==> src/rtl/core_pkg.sv <==
// Shared encodings for the multi-cycle core: FSM states, trap causes, access sizes, load funct3.
package core_pkg;

    typedef enum logic [3:0] {
        ST_FETCH      = 4'd0,
        ST_WAIT_FETCH = 4'd1,
        ST_DECODE     = 4'd2,
        ST_EXECUTE    = 4'd3,
        ST_MEM        = 4'd4,
        ST_WAIT_MEM   = 4'd5,
        ST_WRITEBACK  = 4'd6,
        ST_TRAP       = 4'd7,
        ST_HALT       = 4'd8
    } state_t;

    localparam logic [3:0] CAUSE_FETCH_MISALIGN = 4'd0;
    localparam logic [3:0] CAUSE_FETCH_FAULT    = 4'd1;
    localparam logic [3:0] CAUSE_ILLEGAL        = 4'd2;
    localparam logic [3:0] CAUSE_LOAD_MISALIGN  = 4'd4;
    localparam logic [3:0] CAUSE_LOAD_FAULT     = 4'd5;
    localparam logic [3:0] CAUSE_STORE_MISALIGN = 4'd6;
    localparam logic [3:0] CAUSE_STORE_FAULT    = 4'd7;

    localparam logic [1:0] SIZE_BYTE = 2'd0;
    localparam logic [1:0] SIZE_HALF = 2'd1;
    localparam logic [1:0] SIZE_WORD = 2'd2;

    localparam logic [2:0] LD_LB  = 3'b000;
    localparam logic [2:0] LD_LH  = 3'b001;
    localparam logic [2:0] LD_LW  = 3'b010;
    localparam logic [2:0] LD_LBU = 3'b100;
    localparam logic [2:0] LD_LHU = 3'b101;

endpackage

==> src/rtl/load_store_align.sv <==
// load_store_align: misalignment check, store lane replication, load lane select and extension.
// Latency: purely combinational, zero cycles.
// Backpressure: none; results are valid whenever the inputs are.
module load_store_align
    import core_pkg::*;
#(
    parameter int XLEN = 32
) (
    input  logic [1:0]      addr_lsb,
    input  logic [1:0]      size,
    input  logic [XLEN-1:0] store_src,
    input  logic [1:0]      load_lane,
    input  logic [2:0]      load_funct3,
    input  logic [XLEN-1:0] load_raw,
    output logic            misaligned,
    output logic [XLEN-1:0] store_data,
    output logic [XLEN-1:0] load_data
);

    logic [7:0]  lane_b;
    logic [15:0] lane_h;

    always_comb begin
        misaligned = 1'b0;
        store_data = store_src;
        case (size)
            SIZE_BYTE: store_data = {(XLEN/8){store_src[7:0]}};
            SIZE_HALF: begin
                store_data = {(XLEN/16){store_src[15:0]}};
                misaligned = addr_lsb[0];
            end
            SIZE_WORD: misaligned = |addr_lsb;
            default:   misaligned = 1'b1;
        endcase
    end

    // Half-word lanes are selected by addr[1] only; aligned halves never straddle.
    assign lane_b = load_raw[{load_lane, 3'b000} +: 8];
    assign lane_h = load_raw[{load_lane[1], 4'b0000} +: 16];

    always_comb begin
        case (load_funct3)
            LD_LB:   load_data = {{(XLEN-8){lane_b[7]}}, lane_b};
            LD_LH:   load_data = {{(XLEN-16){lane_h[15]}}, lane_h};
            LD_LBU:  load_data = {{(XLEN-8){1'b0}}, lane_b};
            LD_LHU:  load_data = {{(XLEN-16){1'b0}}, lane_h};
            LD_LW:   load_data = load_raw;
            default: load_data = load_raw;
        endcase
    end

endmodule

==> src/rtl/multicycle_core_ctrl.sv <==
// multicycle_core_ctrl: RV32I multi-cycle sequencer owning PC, FSM, load/store shaping and traps.
// Latency: 5 cycles plus fetch wait for ALU/branch/jump; loads/stores add MEM and WAIT_MEM.
// Backpressure: mem_req held until mem_ready; waiting MEM_TIMEOUT cycles raises an access fault.
module multicycle_core_ctrl
    import core_pkg::*;
#(
    parameter int              XLEN        = 32,
    parameter logic [XLEN-1:0] RESET_PC    = 32'h0000_0000,
    parameter logic [XLEN-1:0] TRAP_PC     = 32'h0000_0100,
    parameter int              MEM_TIMEOUT = 255,
    parameter int              CNT_W       = 32
) (
    input  logic             clk,
    input  logic             rst,
    output logic             mem_req,
    output logic             mem_we,
    output logic [1:0]       mem_size,
    output logic [XLEN-1:0]  mem_addr,
    output logic [XLEN-1:0]  mem_wdata,
    input  logic             mem_ready,
    input  logic             mem_err,
    input  logic [XLEN-1:0]  mem_rdata,
    output logic [XLEN-1:0]  instr,
    input  logic             dec_error,
    input  logic             rs1_use_pc,
    input  logic             rs2_use_imm,
    input  logic             mem_to_reg,
    input  logic             branch,
    input  logic             jump,
    input  logic             jal_or_jalr,   // high selects jal, low selects jalr
    input  logic [XLEN-1:0]  dec_imm,
    input  logic [2:0]       dec_load_size,
    input  logic [1:0]       dec_store_size,
    input  logic [XLEN-1:0]  rv1,
    input  logic [XLEN-1:0]  rv2,
    output logic             rf_we,
    output logic [XLEN-1:0]  rf_wdata,
    output logic [XLEN-1:0]  alu_a,
    output logic [XLEN-1:0]  alu_b,
    input  logic [XLEN-1:0]  alu_y,
    input  logic             branch_taken,
    output logic [XLEN-1:0]  pc,
    output logic [3:0]       state,
    output logic [3:0]       trap_cause,
    output logic [XLEN-1:0]  trap_epc,
    output logic             halted,
    output logic [CNT_W-1:0] retired
);

    localparam int TW = (MEM_TIMEOUT > 1) ? $clog2(MEM_TIMEOUT) : 1;
    localparam logic [TW-1:0] TMO_LAST = TW'(MEM_TIMEOUT - 1);

    state_t            state_q, state_d;
    logic [XLEN-1:0]   pc_d, instr_d, alu_a_d, alu_b_d, mem_addr_d, mem_wdata_d;
    logic [XLEN-1:0]   load_q, load_d, trap_epc_d;
    logic              mem_req_d, mem_we_d, halted_d;
    logic [1:0]        mem_size_d, acc_size;
    logic [3:0]        cause_q, cause_d, trap_cause_d, fault_cause;
    logic [CNT_W-1:0]  retired_d;
    logic [TW-1:0]     tmo_q, tmo_d;
    logic              fault, accepted, timed_out, is_store;
    logic              lsa_misaligned;
    logic [XLEN-1:0]   lsa_store, lsa_load;

    assign state     = state_q;
    assign accepted  = mem_req && mem_ready;
    assign timed_out = (tmo_q == TMO_LAST);
    assign is_store  = !mem_to_reg && (dec_store_size != 2'd0);
    assign acc_size  = mem_to_reg ? dec_load_size[1:0] : (dec_store_size - 2'd1);

    load_store_align #(.XLEN(XLEN)) u_align (
        .addr_lsb    (alu_y[1:0]),
        .size        (acc_size),
        .store_src   (rv2),
        .load_lane   (mem_addr[1:0]),
        .load_funct3 (dec_load_size),
        .load_raw    (load_q),
        .misaligned  (lsa_misaligned),
        .store_data  (lsa_store),
        .load_data   (lsa_load)
    );

    always_ff @(posedge clk) begin
        if (!rst) begin
            state_q    <= ST_FETCH;
            pc         <= RESET_PC;
            instr      <= '0;
            alu_a      <= '0;
            alu_b      <= '0;
            mem_req    <= 1'b0;
            mem_we     <= 1'b0;
            mem_size   <= '0;
            mem_addr   <= '0;
            mem_wdata  <= '0;
            load_q     <= '0;
            cause_q    <= '0;
            trap_cause <= '0;
            trap_epc   <= '0;
            halted     <= 1'b0;
            retired    <= '0;
            tmo_q      <= '0;
        end else begin
            state_q    <= state_d;
            pc         <= pc_d;
            instr      <= instr_d;
            alu_a      <= alu_a_d;
            alu_b      <= alu_b_d;
            mem_req    <= mem_req_d;
            mem_we     <= mem_we_d;
            mem_size   <= mem_size_d;
            mem_addr   <= mem_addr_d;
            mem_wdata  <= mem_wdata_d;
            load_q     <= load_d;
            cause_q    <= cause_d;
            trap_cause <= trap_cause_d;
            trap_epc   <= trap_epc_d;
            halted     <= halted_d;
            retired    <= retired_d;
            tmo_q      <= tmo_d;
        end
    end

    always_comb begin
        state_d      = state_q;
        pc_d         = pc;
        instr_d      = instr;
        alu_a_d      = alu_a;
        alu_b_d      = alu_b;
        mem_req_d    = mem_req;
        mem_we_d     = mem_we;
        mem_size_d   = mem_size;
        mem_addr_d   = mem_addr;
        mem_wdata_d  = mem_wdata;
        load_d       = load_q;
        cause_d      = cause_q;
        trap_cause_d = trap_cause;
        trap_epc_d   = trap_epc;
        halted_d     = halted;
        retired_d    = retired;
        tmo_d        = tmo_q;
        fault        = 1'b0;
        fault_cause  = '0;
        rf_we        = 1'b0;
        rf_wdata     = '0;

        case (state_q)
            ST_FETCH: begin
                if (|pc[1:0]) begin
                    fault       = 1'b1;
                    fault_cause = CAUSE_FETCH_MISALIGN;
                end else begin
                    mem_req_d   = 1'b1;
                    mem_we_d    = 1'b0;
                    mem_size_d  = SIZE_WORD;
                    mem_addr_d  = pc;
                    mem_wdata_d = '0;
                    tmo_d       = '0;
                    state_d     = ST_WAIT_FETCH;
                end
            end
            ST_WAIT_FETCH: begin
                // Ready wins over a timeout landing on the same cycle.
                if (accepted && !mem_err) begin
                    instr_d   = mem_rdata;
                    mem_req_d = 1'b0;
                    state_d   = ST_DECODE;
                end else if (accepted || timed_out) begin
                    fault       = 1'b1;
                    fault_cause = CAUSE_FETCH_FAULT;
                end else begin
                    tmo_d = tmo_q + TW'(1);
                end
            end
            ST_DECODE: begin
                if (dec_error) begin
                    fault       = 1'b1;
                    fault_cause = CAUSE_ILLEGAL;
                end else begin
                    alu_a_d = rs1_use_pc ? pc : rv1;
                    alu_b_d = rs2_use_imm ? dec_imm : rv2;
                    state_d = ST_EXECUTE;
                end
            end
            ST_EXECUTE: begin
                state_d = (mem_to_reg || dec_store_size != 2'd0) ? ST_MEM : ST_WRITEBACK;
            end
            ST_MEM: begin
                if (lsa_misaligned) begin
                    fault       = 1'b1;
                    fault_cause = mem_to_reg ? CAUSE_LOAD_MISALIGN : CAUSE_STORE_MISALIGN;
                end else begin
                    mem_req_d   = 1'b1;
                    mem_we_d    = !mem_to_reg;
                    mem_size_d  = acc_size;
                    mem_addr_d  = alu_y;
                    mem_wdata_d = lsa_store;
                    tmo_d       = '0;
                    state_d     = ST_WAIT_MEM;
                end
            end
            ST_WAIT_MEM: begin
                if (accepted && !mem_err) begin
                    load_d    = mem_rdata;
                    mem_req_d = 1'b0;
                    state_d   = ST_WRITEBACK;
                end else if (accepted || timed_out) begin
                    fault       = 1'b1;
                    fault_cause = mem_we ? CAUSE_STORE_FAULT : CAUSE_LOAD_FAULT;
                end else begin
                    tmo_d = tmo_q + TW'(1);
                end
            end
            ST_WRITEBACK: begin
                rf_we = !is_store && !branch;
                if (jump)            rf_wdata = pc + XLEN'(4);
                else if (mem_to_reg) rf_wdata = lsa_load;
                else                 rf_wdata = alu_y;
                if (jump && jal_or_jalr)        pc_d = pc + dec_imm;
                else if (jump)                  pc_d = (rv1 + dec_imm) & {{(XLEN-1){1'b1}}, 1'b0};
                else if (branch && branch_taken) pc_d = pc + dec_imm;
                else                            pc_d = pc + XLEN'(4);
                retired_d = retired + CNT_W'(1);
                state_d   = ST_FETCH;
            end
            ST_TRAP: begin
                trap_epc_d   = pc;
                trap_cause_d = cause_q;
                pc_d         = TRAP_PC;
                state_d      = ST_FETCH;
            end
            ST_HALT: state_d = ST_HALT;
            default: state_d = ST_FETCH;
        endcase

        // A fetch-side fault inside the trap handler itself cannot recover.
        if (fault) begin
            mem_req_d = 1'b0;
            cause_d   = fault_cause;
            if ((fault_cause == CAUSE_FETCH_MISALIGN || fault_cause == CAUSE_FETCH_FAULT)
                && pc == TRAP_PC) begin
                state_d      = ST_HALT;
                halted_d     = 1'b1;
                trap_cause_d = fault_cause;
                trap_epc_d   = pc;
            end else begin
                state_d = ST_TRAP;
            end
        end
    end

endmodule

==> config.mk <==
export PLATFORM = asap7
export DESIGN_NAME = multicycle_core_ctrl
export DESIGN_NICKNAME = d
export VERILOG_FILES = /design/src/rtl/core_pkg.sv /design/src/rtl/load_store_align.sv /design/src/rtl/multicycle_core_ctrl.sv
export SDC_FILE = /design/constraint.sdc
export NUM_CORES = 1
export LEC_CHECK = 0
export BUFFER_PORTS_ARGS = -buffer_cell BUFx4_ASAP7_75t_R
export CAP_MARGIN = 10
export CELL_PAD_IN_SITES_DETAIL_PLACEMENT = 0
export CELL_PAD_IN_SITES_GLOBAL_PLACEMENT = 2
export CORE_MARGIN = 2
export CORE_UTILIZATION = 36
export CORNER = WC
export CTS_BUF_LIST = BUFx2_ASAP7_75t_R
export CTS_CLUSTER_DIAMETER = 15
export DETAILED_ROUTE_END_ITERATION = 16
export PLACE_DENSITY_LB_ADDON = 0.08
export REMOVE_ABC_BUFFERS = 1
export SLEW_MARGIN = 40
export SYNTH_ARGS = -nofsm -noshare
export SYNTH_HDL_FRONTEND = slang
export SYNTH_SLANG_ARGS = --single-unit
export TNS_END_PERCENT = 30
==> constraint.sdc <==
# times in ps, capacitances in fF
create_clock -name clk -period 1030 [get_ports clk]
set_input_delay 103 -clock clk [delete_from_list [all_inputs] [get_ports clk]]
set_output_delay 103 -clock clk [all_outputs]
set_load 5 [all_outputs]
* Word-level counts from Yosys, hierarchy flattened
Index checks and enable logic that the tools add are counted.
Storage, ports and cells: flip-flop bits (word level) 313, latch bits 0, bits in writable memories 0, memory bits (read-only) 0, bits of input ports 177, logic and storage cells 152, memories kept 0
Cells by class: $add $sub $neg 6, multiply operators 0, div/mod/pow operators 0, order comparisons 0, equal/unequal tests 26, shift-type cells 2, muxes and demuxes 65, bitwise gates (word level) 2, reductions and logical operators 34
Operator list (number):
- $mux W32 | 15
- $pmux W32 S2 | 4
- $pmux W32 S4 | 1
- $add A32 B32 Y32 | 2
- $mux W4 | 10
- $add A32 B1 Y32 const B | 1
- $add A32 B3 Y32 const B | 1
- $eq A32 B9 Y1 const B | 1
- $mux W8 | 4
- $shiftx A32 B6 Y16 | 1
- $shiftx A32 B6 Y8 | 1
- $pmux W4 S7 | 1
- $pmux W8 S3 | 1
- $eq A4 B3 Y1 const B | 4
- $ne A3 B3 Y1 const B | 5
- $mux W2 | 7
- $mux W1 | 13
- $pmux W3 S4 | 1
- $reduce_and A5 Y1 | 2
- $mux W3 | 3
- $add A8 B1 Y8 const B | 1
- $eq A4 B1 Y1 const B | 2
- $eq A4 B2 Y1 const B | 2
- $eq A8 B8 Y1 const B | 1
- other kinds (25) | 51

* Depth between registers and ports, before layout
Gate-level depths: netlist of run 1.
depth in word-level cells 11, mapped depth 15

* By module
Synthesis of run 1 repeated with hierarchy kept, for this count alone.
Unflattened totals: cells, all modules 3048, area, all modules 343.607 sq um
Modules (own cells, without submodules):
- multicycle_core_ctrl | instances 1, cells an instance 2852, area each 325.192 sq um, seq. area each 90.979 sq um
- load_store_align | instances 1, cells an instance 196, area each 18.415 sq um, seq. area each 0.000 sq um

* Worst setup path before layout of run 1
Ideal clock, no wire load.
path type reg2out, from register pc[5], to output rf_wdata[31], data arrival time 836.2 ps, data required time 927.0 ps, slack 90.8 ps, stages on the path, launching flop included 15, cells stage by stage DFFHQNx1 > BUFx3 > OR5x1 > OR5x1 > BUFx3 > OR5x1 > OR5x1 > BUFx3 > OR2x2 > OR5x1 > NOR2x1 > XNOR2x2 > NAND2x1 > OA211x2 > BUFx2
On the way: word-level cells in the longest chain between the ends 3
RTL lines:
- start, declared | line multicycle_core_ctrl.sv:42 | output logic [XLEN-1:0] pc,
- start signal, assigned | line multicycle_core_ctrl.sv:104 | pc <= pc_d;
- $add A32 B3 Y32 | line multicycle_core_ctrl.sv:215 | if (jump) rf_wdata = pc + XLEN'(4);
- $mux W32 | line multicycle_core_ctrl.sv:215
- $mux W32 | line multicycle_core_ctrl.sv:146 | case (state_q)
- end, declared | line multicycle_core_ctrl.sv:37 | output logic [XLEN-1:0] rf_wdata,
Every way passes these cells.

* Worst setup path in the final report of run 1
Same ends and word-level chain as after synthesis.

==> impl_results.md, run 1 <==
* Ys Warns at 1
* Aggregate global routing overflow at 0
* Starting Density at 36.5%
* I/O pin count at 479
* # placed instances at 3219
* Pin count of the biggest net entering global routing at 65
* Ant diodes at 0
* Final Skew at 25.7 ps
* Crit path launch type: register
* Pwr Density at 2920 nW/µm²
* Final nets at 3356
* Hold Crit Class: in -> reg
* Fin crit share at 95.8%
* Drt drc at 0
* Cell area after layout at 379 µm²
* Post-synth top area cell: DFFHQNx1
* Non-Filler Instances at 3493
* Core Footprint at 889 µm²
* Post-synth top cells: BUFx2, INVx1, DFFHQNx1, OA211x2, AO21x1
* DRT iter0 DRCs at 561
* Critical Path End Type: output pin
* CP Data Arrival Time at 884 ps
* Area grow syn2layout at 16.8%
* Cells after synthesis at 2830
* Post-route ant nets at 0
* Unrepaired setup endpoints after global routing: false
* DR vias at 27000
* Router iterations before antenna repair at 4
* TritonCTS Sinks at 312
* Mapped cell area at 324 µm²
* Max clock buf depth at 3
* Syn avg cell area at 0.115 µm²
* Routed vias/inst at 7.72
* Fin crit period at 987 ps
* Final HPWL DP at 8.71 mm
* Slew @ Worst Pin at 179 ps
* Max cap viols at 0
* Die area at 1160 µm²
* Worst-skew pair later-pin latency at 177 ps
* Routability congestion estimate at 0.617
* Top cell type's share of synthesized area at 28.1%
* Status: completed
* Share of cells above drive strength 1 at 50.9%
* DR WL/cell at 3.23 µm
* Final Hold Viols at 0
* Reg area at 91.0 µm²
* Die W at 34.0 µm
* Pre-CTS WS at 74.3 ps
* Async SR Flop Fraction at 0%
* Worst-path clk slew at 34 ps
* First-pass GRT wire length at 15.7 mm
* Final setup fails at 0
* Ys flop type: DFFHQNx1
* CTS Root Cell: BUFx2
* Post-synth cell types at 39
* VDD IR max at 0.920 mV
* Most numerous cell in the Yosys netlist: BUFx2
* Crit-path max FO at 4
* Worst Hold Margin at 28.2 ps
* IO Port Bufs at 478
* Fillers at 4793
* Final max-slew violation count at 0
* Vias in the first global route at 23800
* Setup ws final at 43.4 ps
* Crit path kind: reg -> out
* CTS tree: built
* Total wire length at 11.3 mm
* Chip height at 34.0 µm
* Top post-synthesis cells by area: DFFHQNx1, OA211x2, BUFx2, AO21x1, NAND2x1
* Overall power at 1.11 mW
* Site Rows at 110
* Footprint of the multi-input gates at 187 µm²
* Setup TNS after final layout at 0 ps
* Clock H-tree levels at 3
* Placed cell areas at 356 µm²
* Gr usage total at 11.1%
* Cts bufs inserted at 66
* CP Data Required Time at 927 ps
* Register area share after synthesis at 28.1%
* Max-Slew Margin vs Limit at 44.0%
* Finished Core Util at 42.6%
* Static Leak at 5770 nW
* Fmax at 1010 MHz
* Synth Register Bits at 312
[flip-flops by register name, summed over array words and instances, names as in the netlist, 3 cells and up]
name / cells
retired: 32
pc: 32
mem_wdata: 32
load_q: 32
cause_q: 3
trap_cause: 4
tmo_q: 8
instr: 32
alu_a: 32
trap_epc: 32
alu_b: 32
mem_addr: 32
state: 4
[power by group]
part / switching [mW] / internal, mW
registers: 0.0293 / 0.362
clock network: 0.116 / 0.0734
logic: 0.278 / 0.242
[worst max-delay path: stages, from the launching register on]
cell and delay (ps):
DFFHQNx1 87, OR5x1 84, OR5x1 82, OR5x1 84, OR5x1 75, OR2x2 47, OR5x1 71, NOR2x1 22
XNOR2x2 65, NAND2x1 19, OA211x2 47, BUFx6f 30
[cell usage in the layout (no fill, tap or decap), types with 16 or more instances in the layout]
master | Yosys | final
AND2x2 | 214 | 214
OA211x2 | 295 | 295
OA21x2 | 58 | 58
OAI21x1 | 29 | 29
OR3x1 | 52 | 52
AO21x1 | 257 | 257
AND3x1 | 84 | 84
BUFx3 | 5 | 16
AO32x1 | 26 | 26
INVx1 | 338 | 333
AOI21x1 | 19 | 19
XOR2x2 | 50 | 50
AND4x1 | 18 | 18
OR4x1 | 30 | 30
DFFHQNx1 | 312 | 311
AO221x1 | 23 | 23
MAJx2 | 54 | 54
BUFx2 | 419 | 274
AOI211x1 | 38 | 38
BUFx4 | 0 | 474
NOR2x1 | 65 | 65
NAND2x1 | 247 | 247
OR2x2 | 41 | 41
XNOR2x2 | 91 | 91
[worst paths after layout]
check / startpoint / to / slack, ps / cells past startpoint
worst max-delay path: pc[5]$_SDFFE_PN0P_ / rf_wdata[31] / 43 / 11
worst min-delay path: rv2[27] / mem_wdata[27]$_SDFFE_PN0P_ / 28 / 5
worst max register to register: retired[0]$_SDFFE_PN0P_ / retired[31]$_SDFFE_PN0P_ / 131 / 11
worst min register to register: mem_addr[9]$_SDFFE_PN0P_ / mem_addr[9]$_SDFFE_PN0P_ / 86 / 1
[timing repair]
item	CTS	global route
cloned	0	0
setup buffers	5	4
setup endpoints to repair	5	3
hold endpoints to repair	115	89
pin swaps	4	7
gates resized for setup	0	5
hold buffers	80	62
[cell families (layout without fill, tap and decap cells)]
group / Yosys count / in the layout / share of synthesized area, %
AO/OA/AOI/OAI: 783 / 783 / 27.1
AND/OR/NAND/NOR: 773 / 773 / 21.3
buffers and inverters: 762 / 1149 / 14.1
flip-flops: 312 / 312 / 28.1
XOR/XNOR: 144 / 144 / 7.14
adder cells (fa/ha/maj): 56 / 56 / 2.31
[cell type report]
cell class | count | area share [%]
multi-input combinational | 1756 | 49.5
sequential | 312 | 24.0
timing repair buffer | 703 | 18.3
inverter | 338 | 3.94
tap | 276 | 2.13
clock buffer | 93 | 1.79
clock inverter | 15 | 0.270
[metal layers]
| metal | vias to the layer above | global-route usage, % | routed length (µm) |
|---|---|---|---|
| M1 | 10100 | - | - |
| M6 | 0 | 0 | 0 |
| M7 | - | 0 | 0 |
| M4 | 397 | 4.37 | 1110 |
| M2 | 14900 | 25.3 | 4530 |
| M5 | 4 | 3.80 | 588 |
| M3 | 1626 | 20.9 | 5030 |
No activity file was read; power rests on OpenSTA's default activity.
==> run 2, diff against run 1 <==
--- a/config.mk
+++ b/config.mk
@@ -9,6 +9,7 @@
 export CAP_MARGIN = 10
 export CELL_PAD_IN_SITES_DETAIL_PLACEMENT = 0
 export CELL_PAD_IN_SITES_GLOBAL_PLACEMENT = 2
+export CORE_ASPECT_RATIO = 2
 export CORE_MARGIN = 2
 export CORE_UTILIZATION = 36
 export CORNER = WC
==> impl_results.md, run 2 (synthesis gave the netlist of run 1 again) <==
* CP Data Arrival Time at 914 ps (was 884 ps)
* Internal power at 0.669 mW (was 0.678 mW)
* CP Data Required Time at 927 ps (about the same)
* Max-Slew Margin vs Limit at 42.7% (was 44.0%)
* I/O pin count at 479 (unchanged)
* TritonCTS Sinks at 312 (unchanged)
* Pin count of the biggest net entering global routing at 82 (was 65)
* Sw power at 0.416 mW (was 0.423 mW)
* Static Leak at 5790 nW (was 5770 nW)
* Fillers at 4791 (was 4793)
* CTS tree: built (unchanged)
* Site Rows at 156 (was 110)
* Die W at 25.2 µm (was 34.0 µm)
* Router iterations before antenna repair at 5 (was 4)
* Final HPWL DP at 9.01 mm (was 8.71 mm)
* Final Hold Viols at 0 (unchanged)
* Gr usage total at 11.0% (was 11.1%)
* Footprint of the multi-input gates at 187 µm² (about the same)
* Routability congestion estimate at 0.615 (was 0.617)
* Commonest cells after routing, fill and taps aside: BUFx4, INVx1, DFFHQNx1 (unchanged)
* Unrepaired setup endpoints after global routing: true (was false)
* Critical Path End Type: output pin (unchanged)
* Reg power frac at 35.8% (was 35.5%)
* Final Skew at 26.2 ps (was 25.7 ps)
* Fin crit period at 1017 ps (was 987 ps)
* First-pass GRT wire length at 15.8 mm (was 15.7 mm)
* Final max-slew violation count at 0 (unchanged)
* Setup TNS after final layout at 0 ps (unchanged)
* IO Port Bufs at 478 (unchanged)
* Aggregate global routing overflow at 0 (unchanged)
* Starting Density at 36.5% (about the same)
* Total wire length at 11.3 mm (about the same)
* Share of cells above drive strength 1 at 51.3% (was 50.9%)
* Worst-skew pair later-pin latency at 182 ps (was 177 ps)
* Reg area at 91.0 µm² (unchanged)
* Final nets at 3390 (was 3356)
* Sw frac at 38.2% (about the same)
* Crit path kind: reg -> out (unchanged)
* Vias in the first global route at 24100 (was 23800)
* Max cap viols at 0 (unchanged)
* Commonest non-fill, non-tap cell in the layout: BUFx4 (unchanged)
* Die area at 1170 µm² (was 1160 µm²)
* Crit-path max FO at 2 (was 4)
* CTS Root Cell: BUFx2 (unchanged)
* Slew @ Worst Pin at 183 ps (was 179 ps)
* Core Footprint at 889 µm² (about the same)
* Worst-path clk slew at 42 ps (was 34 ps)
* DR WL/cell at 3.17 µm (was 3.23 µm)
* Final setup fails at 0 (unchanged)
* Fmax at 983 MHz (was 1010 MHz)
* Drt drc at 0 (unchanged)
* Crit path launch type: register (unchanged)
* DRT iter0 DRCs at 541 (was 561)
* DR vias at 26600 (was 27000)
* Routed vias/inst at 7.48 (was 7.72)
* Status: completed (unchanged)
* Clock group share of total power at 15.7% (was 17.1%)
* Post-route ant nets at 0 (unchanged)
* Clock H-tree levels at 2 (was 3)
* Chip height at 46.4 µm (was 34.0 µm)
* Combinational share of power at 48.5% (was 47.4%)
* Cts bufs inserted at 55 (was 66)
* Ant diodes at 0 (unchanged)
* Pwr Density at 2860 nW/µm² (was 2920 nW/µm²)
* Worst Hold Margin at 33.2 ps (was 28.2 ps)
* Max clock buf depth at 3 (unchanged)
* Area grow syn2layout at 17.7% (was 16.8%)
* Fin crit share at 98.8% (was 95.8%)
* VDD IR max at 1.26 mV (was 0.920 mV)
* Hold Crit Class: in -> reg (unchanged)
run 2: routing by layer:
layer / wire (µm) / vias up / GRT usage (%)
M1: - / 10100 / -
M2: 4120 / 14700 / 22.3
M3: 5520 / 1509 / 22.9
M4: 1170 / 250 / 5.04
M5: 469 / 0 / 3.18
M6: 0 / 0 / 0
M7: 0 / - / 0
run 2: what timing repair did:
item | 4_1_cts | 5_1_grt
setup buffers | 7 | 0
endpoints found under the hold margin | 148 | 95
resized for setup | 5 | 6
hold buffers | 122 | 70
setup endpoints to repair | 5 | 6
pin swaps | 8 | 0
run 2: final timing paths:
kind / startpoint / to / slack (ps) / cells past startpoint
min: alu_y[22] / mem_addr[22]$_SDFFE_PN0P_ / 33 / 5
min reg2reg: mem_addr[6]$_SDFFE_PN0P_ / mem_addr[6]$_SDFFE_PN0P_ / 86 / 1
max: pc[2]$_SDFFE_PN0P_ / rf_wdata[31] / 13 / 11
max reg2reg: retired[4]$_SDFFE_PN0P_ / retired[31]$_SDFFE_PN0P_ / 128 / 11
run 2: power groups by stage:
stage / Combinational (mW) / Clock [mW] / Sequential [mW]
3_5_place_dp: 0.514 / 0 / 0.403
2_1_floorplan: 0.361 / 0 / 0.402
4_1_cts: 0.523 / 0.175 / 0.391
5_1_grt: 0.552 / 0.186 / 0.393
3_3_place_gp: 0.508 / 0 / 0.403
6_report: 0.529 / 0.171 / 0.391
run 2: stage by stage:
| stage | utilization (%) | cell area [µm²] | power [mW] | std cells | worst slack [ps] |
|---|---|---|---|---|---|
| floorplan | - | 293 | 0.764 | 2406 | -289 |
| detailed placement | 40.3 | 359 | 0.917 | 3261 | 82.6 |
| CTS | 42.1 | 375 | 1.09 | 3481 | -7.13 |
| global placement | 39.9 | 355 | 0.912 | 3240 | 81.2 |
| finish | 42.9 | 382 | 1.09 | 3557 | 12.5 |
| global route | 42.9 | 382 | 1.13 | 3557 | -35.8 |
run 2: worst max-delay path, cell delays in order (launching register included):
cell	delay (ps)
DFFHQNx1	87
OR5x1	85
OR5x1	82
OR5x1	92
OR5x2	89
OR2x2	43
OR5x1	79
NOR2x1	24
XNOR2x2	61
NAND2x1	16
OA211x2	46
BUFx6f	30
run 2: cell type report:
class	count	share of cell area, %
multi-input combinational	1756	49.1
timing repair buffer	748	19.0
clock inverter	12	0.191
sequential	312	23.8
inverter	338	3.90
clock buffer	79	1.51
tap	312	2.38
==> run 3, diff against run 2 <==
--- a/config.mk
+++ b/config.mk
@@ -5,8 +5,7 @@
 export SDC_FILE = /design/constraint.sdc
 export NUM_CORES = 1
 export LEC_CHECK = 0
-export BUFFER_PORTS_ARGS = -buffer_cell BUFx4_ASAP7_75t_R
-export CAP_MARGIN = 10
+export BUFFER_PORTS_ARGS = -buffer_cell BUFx2_ASAP7_75t_R
 export CELL_PAD_IN_SITES_DETAIL_PLACEMENT = 0
 export CELL_PAD_IN_SITES_GLOBAL_PLACEMENT = 2
 export CORE_ASPECT_RATIO = 2
==> impl_results.md, run 3 (synthesis gave the netlist of run 1 again) <==
* Slowest stage cell, crit path: OR5x1 (unchanged)
* CTS Root Cell: BUFx2 (unchanged)
* DR vias at 27100 (was 26600)
* Commonest cells after routing, fill and taps aside: BUFx2, INVx1, DFFHQNx1 (was BUFx4, INVx1, DFFHQNx1)
* Share of cells above drive strength 1 at 52.6% (was 51.3%)
* Gr usage total at 11.1% (was 11.0%)
* Drt drc at 0 (unchanged)
* Slew @ Worst Pin at 188 ps (was 183 ps)
* Routed vias/inst at 7.43 (was 7.48)
* Site Rows at 156 (unchanged)
* Hold Crit Class: in -> reg (unchanged)
* Router iterations before antenna repair at 6 (was 5)
* Clock H-tree levels at 2 (unchanged)
* Final HPWL DP at 9.04 mm (was 9.01 mm)
* CP Data Required Time at 927 ps (about the same)
* Fin crit share at 98.9% (was 98.8%)
* Fin crit period at 1019 ps (was 1017 ps)
* Slowest stage delay, CP at 93 ps (was 92 ps)
* Aggregate global routing overflow at 0 (unchanged)
* Crit-path max FO at 4 (was 2)
* Fmax at 981 MHz (was 983 MHz)
* Setup TNS after final layout at 0 ps (unchanged)
* Area grow syn2layout at 15.5% (was 17.7%)
* Pwr Density at 2850 nW/µm² (was 2860 nW/µm²)
* Commonest non-fill, non-tap cell in the layout: BUFx2 (was BUFx4)
* Final Skew at 24.0 ps (was 26.2 ps)
* Ant diodes at 0 (unchanged)
* Max clock buf depth at 3 (unchanged)
* Max cap viols at 0 (unchanged)
* I/O pin count at 479 (unchanged)
* Worst-skew pair later-pin latency at 186 ps (was 182 ps)
* Die area at 1170 µm² (unchanged)
* Vias in the first global route at 24600 (was 24100)
* Unrepaired setup endpoints after global routing: true (unchanged)
* Crit path launch type: register (unchanged)
* Cts bufs inserted at 55 (unchanged)
* Max-Slew Margin vs Limit at 41.2% (was 42.7%)
* Reg area at 91.0 µm² (unchanged)
* Routability congestion estimate at 0.600 (was 0.615)
* Pre-CTS WS at 85.0 ps (was 82.6 ps)
* Cell area after layout at 375 µm² (was 382 µm²)
* Crit path kind: reg -> out (unchanged)
* CP Data Arrival Time at 916 ps (was 914 ps)
* DR WL/cell at 3.14 µm (was 3.17 µm)
* Placed cell areas at 345 µm² (was 359 µm²)
* Fillers at 4789 (was 4791)
* Footprint of the multi-input gates at 187 µm² (unchanged)
* Pin count of the biggest net entering global routing at 76 (was 82)
* Critical Path End Type: output pin (unchanged)
* Setup ws final at 10.9 ps (was 12.5 ps)
* Total wire length at 11.5 mm (was 11.3 mm)
* Worst-path clk slew at 47 ps (was 42 ps)
* Post-route ant nets at 0 (unchanged)
* DRT iter0 DRCs at 567 (was 541)
* VDD IR max at 1.24 mV (was 1.26 mV)
* IO Port Bufs at 478 (unchanged)
* Worst Hold Margin at 34.5 ps (was 33.2 ps)
* Most used cell, CP: OR5x1 (unchanged)
* Status: completed (unchanged)
* Final setup fails at 0 (unchanged)
* First-pass GRT wire length at 16.1 mm (was 15.8 mm)
* Final nets at 3474 (was 3390)
* Starting Density at 36.5% (unchanged)
* TritonCTS Sinks at 312 (unchanged)
* Static Leak at 5250 nW (was 5790 nW)
* Core Footprint at 889 µm² (unchanged)
* Overall power at 1.07 mW (was 1.09 mW)
* Cells along the critical path: OR5x1 -> OR5x1 -> OR5x1 -> OR5x2 -> OR2x2 -> OR5x1 -> NOR2x1 -> XNOR2x2 -> NAND2x1 -> OA211x2 -> BUFx6f (unchanged)
* Chip height at 46.4 µm (unchanged)
* CTS tree: built (unchanged)
* Final Hold Viols at 0 (unchanged)
* Die W at 25.2 µm (unchanged)
* Final max-slew violation count at 0 (unchanged)
==> run 3: critical path: cells and delay by family (launching register included) <==
family / cells / cell delay (ps)
buf+inv: 1 / 30
flops: 1 / 91
compound gates: 1 / 44
xor+xnor: 1 / 61
simple gates: 8 / 501
==> run 3: per-stage QoR <==
step / instances / util, %
global route: 3646 / 42.1
global placement: 3239 / 38.3
floorplan: 2406 / -
CTS: 3586 / 41.5
finish: 3646 / 42.1
detailed placement: 3262 / 38.8
==> run 3: where the power goes <==
part,switching [mW],internal [mW]
Sequential,0.0284,0.362
Clock,0.114,0.0596
Combinational,0.280,0.219
Total,0.422,0.641
==> run 3: timing repair <==
action / CTS / global route
resized for setup: 8 / 1
endpoints found under the setup margin: 5 / 4
gates cloned: 0 / 0
hold endpoints to repair: 193 / 84
hold buffers: 219 / 54
pin swaps: 7 / 0
setup buffers: 9 / 0
==> run 3: cell type report <==
class | count | area share (%)
Clock buffer | 73 | 1.42
Timing Repair Buffer | 832 | 17.5
Clock inverter | 23 | 0.366
Sequential cell | 312 | 24.3
Tap cell | 312 | 2.43
Multi-Input combinational cell | 1756 | 50.0
Inverter | 338 | 3.97
==> run 3: metal layers <==
layer | track usage [%] | up-vias | wire length (µm)
M2 | 22.8 | 15100 | 4200
M7 | 0 | - | 0
M5 | 2.84 | 0 | 426
M4 | 4.57 | 246 | 1120
M6 | 0 | 0 | 0
M3 | 23.7 | 1492 | 5700
M1 | - | 10300 | -
==> run 3: worst paths after layout <==
path,start,endpoint,slack (ps),cells after the start
worst max-delay path,pc[4]$_SDFFE_PN0P_,rf_wdata[31],11,11
worst min-delay path,rv2[27],mem_wdata[27]$_SDFFE_PN0P_,35,6
worst max register to register,retired[5]$_SDFFE_PN0P_,retired[31]$_SDFFE_PN0P_,126,11
worst min register to register,mem_addr[15]$_SDFFE_PN0P_,mem_addr[15]$_SDFFE_PN0P_,86,1
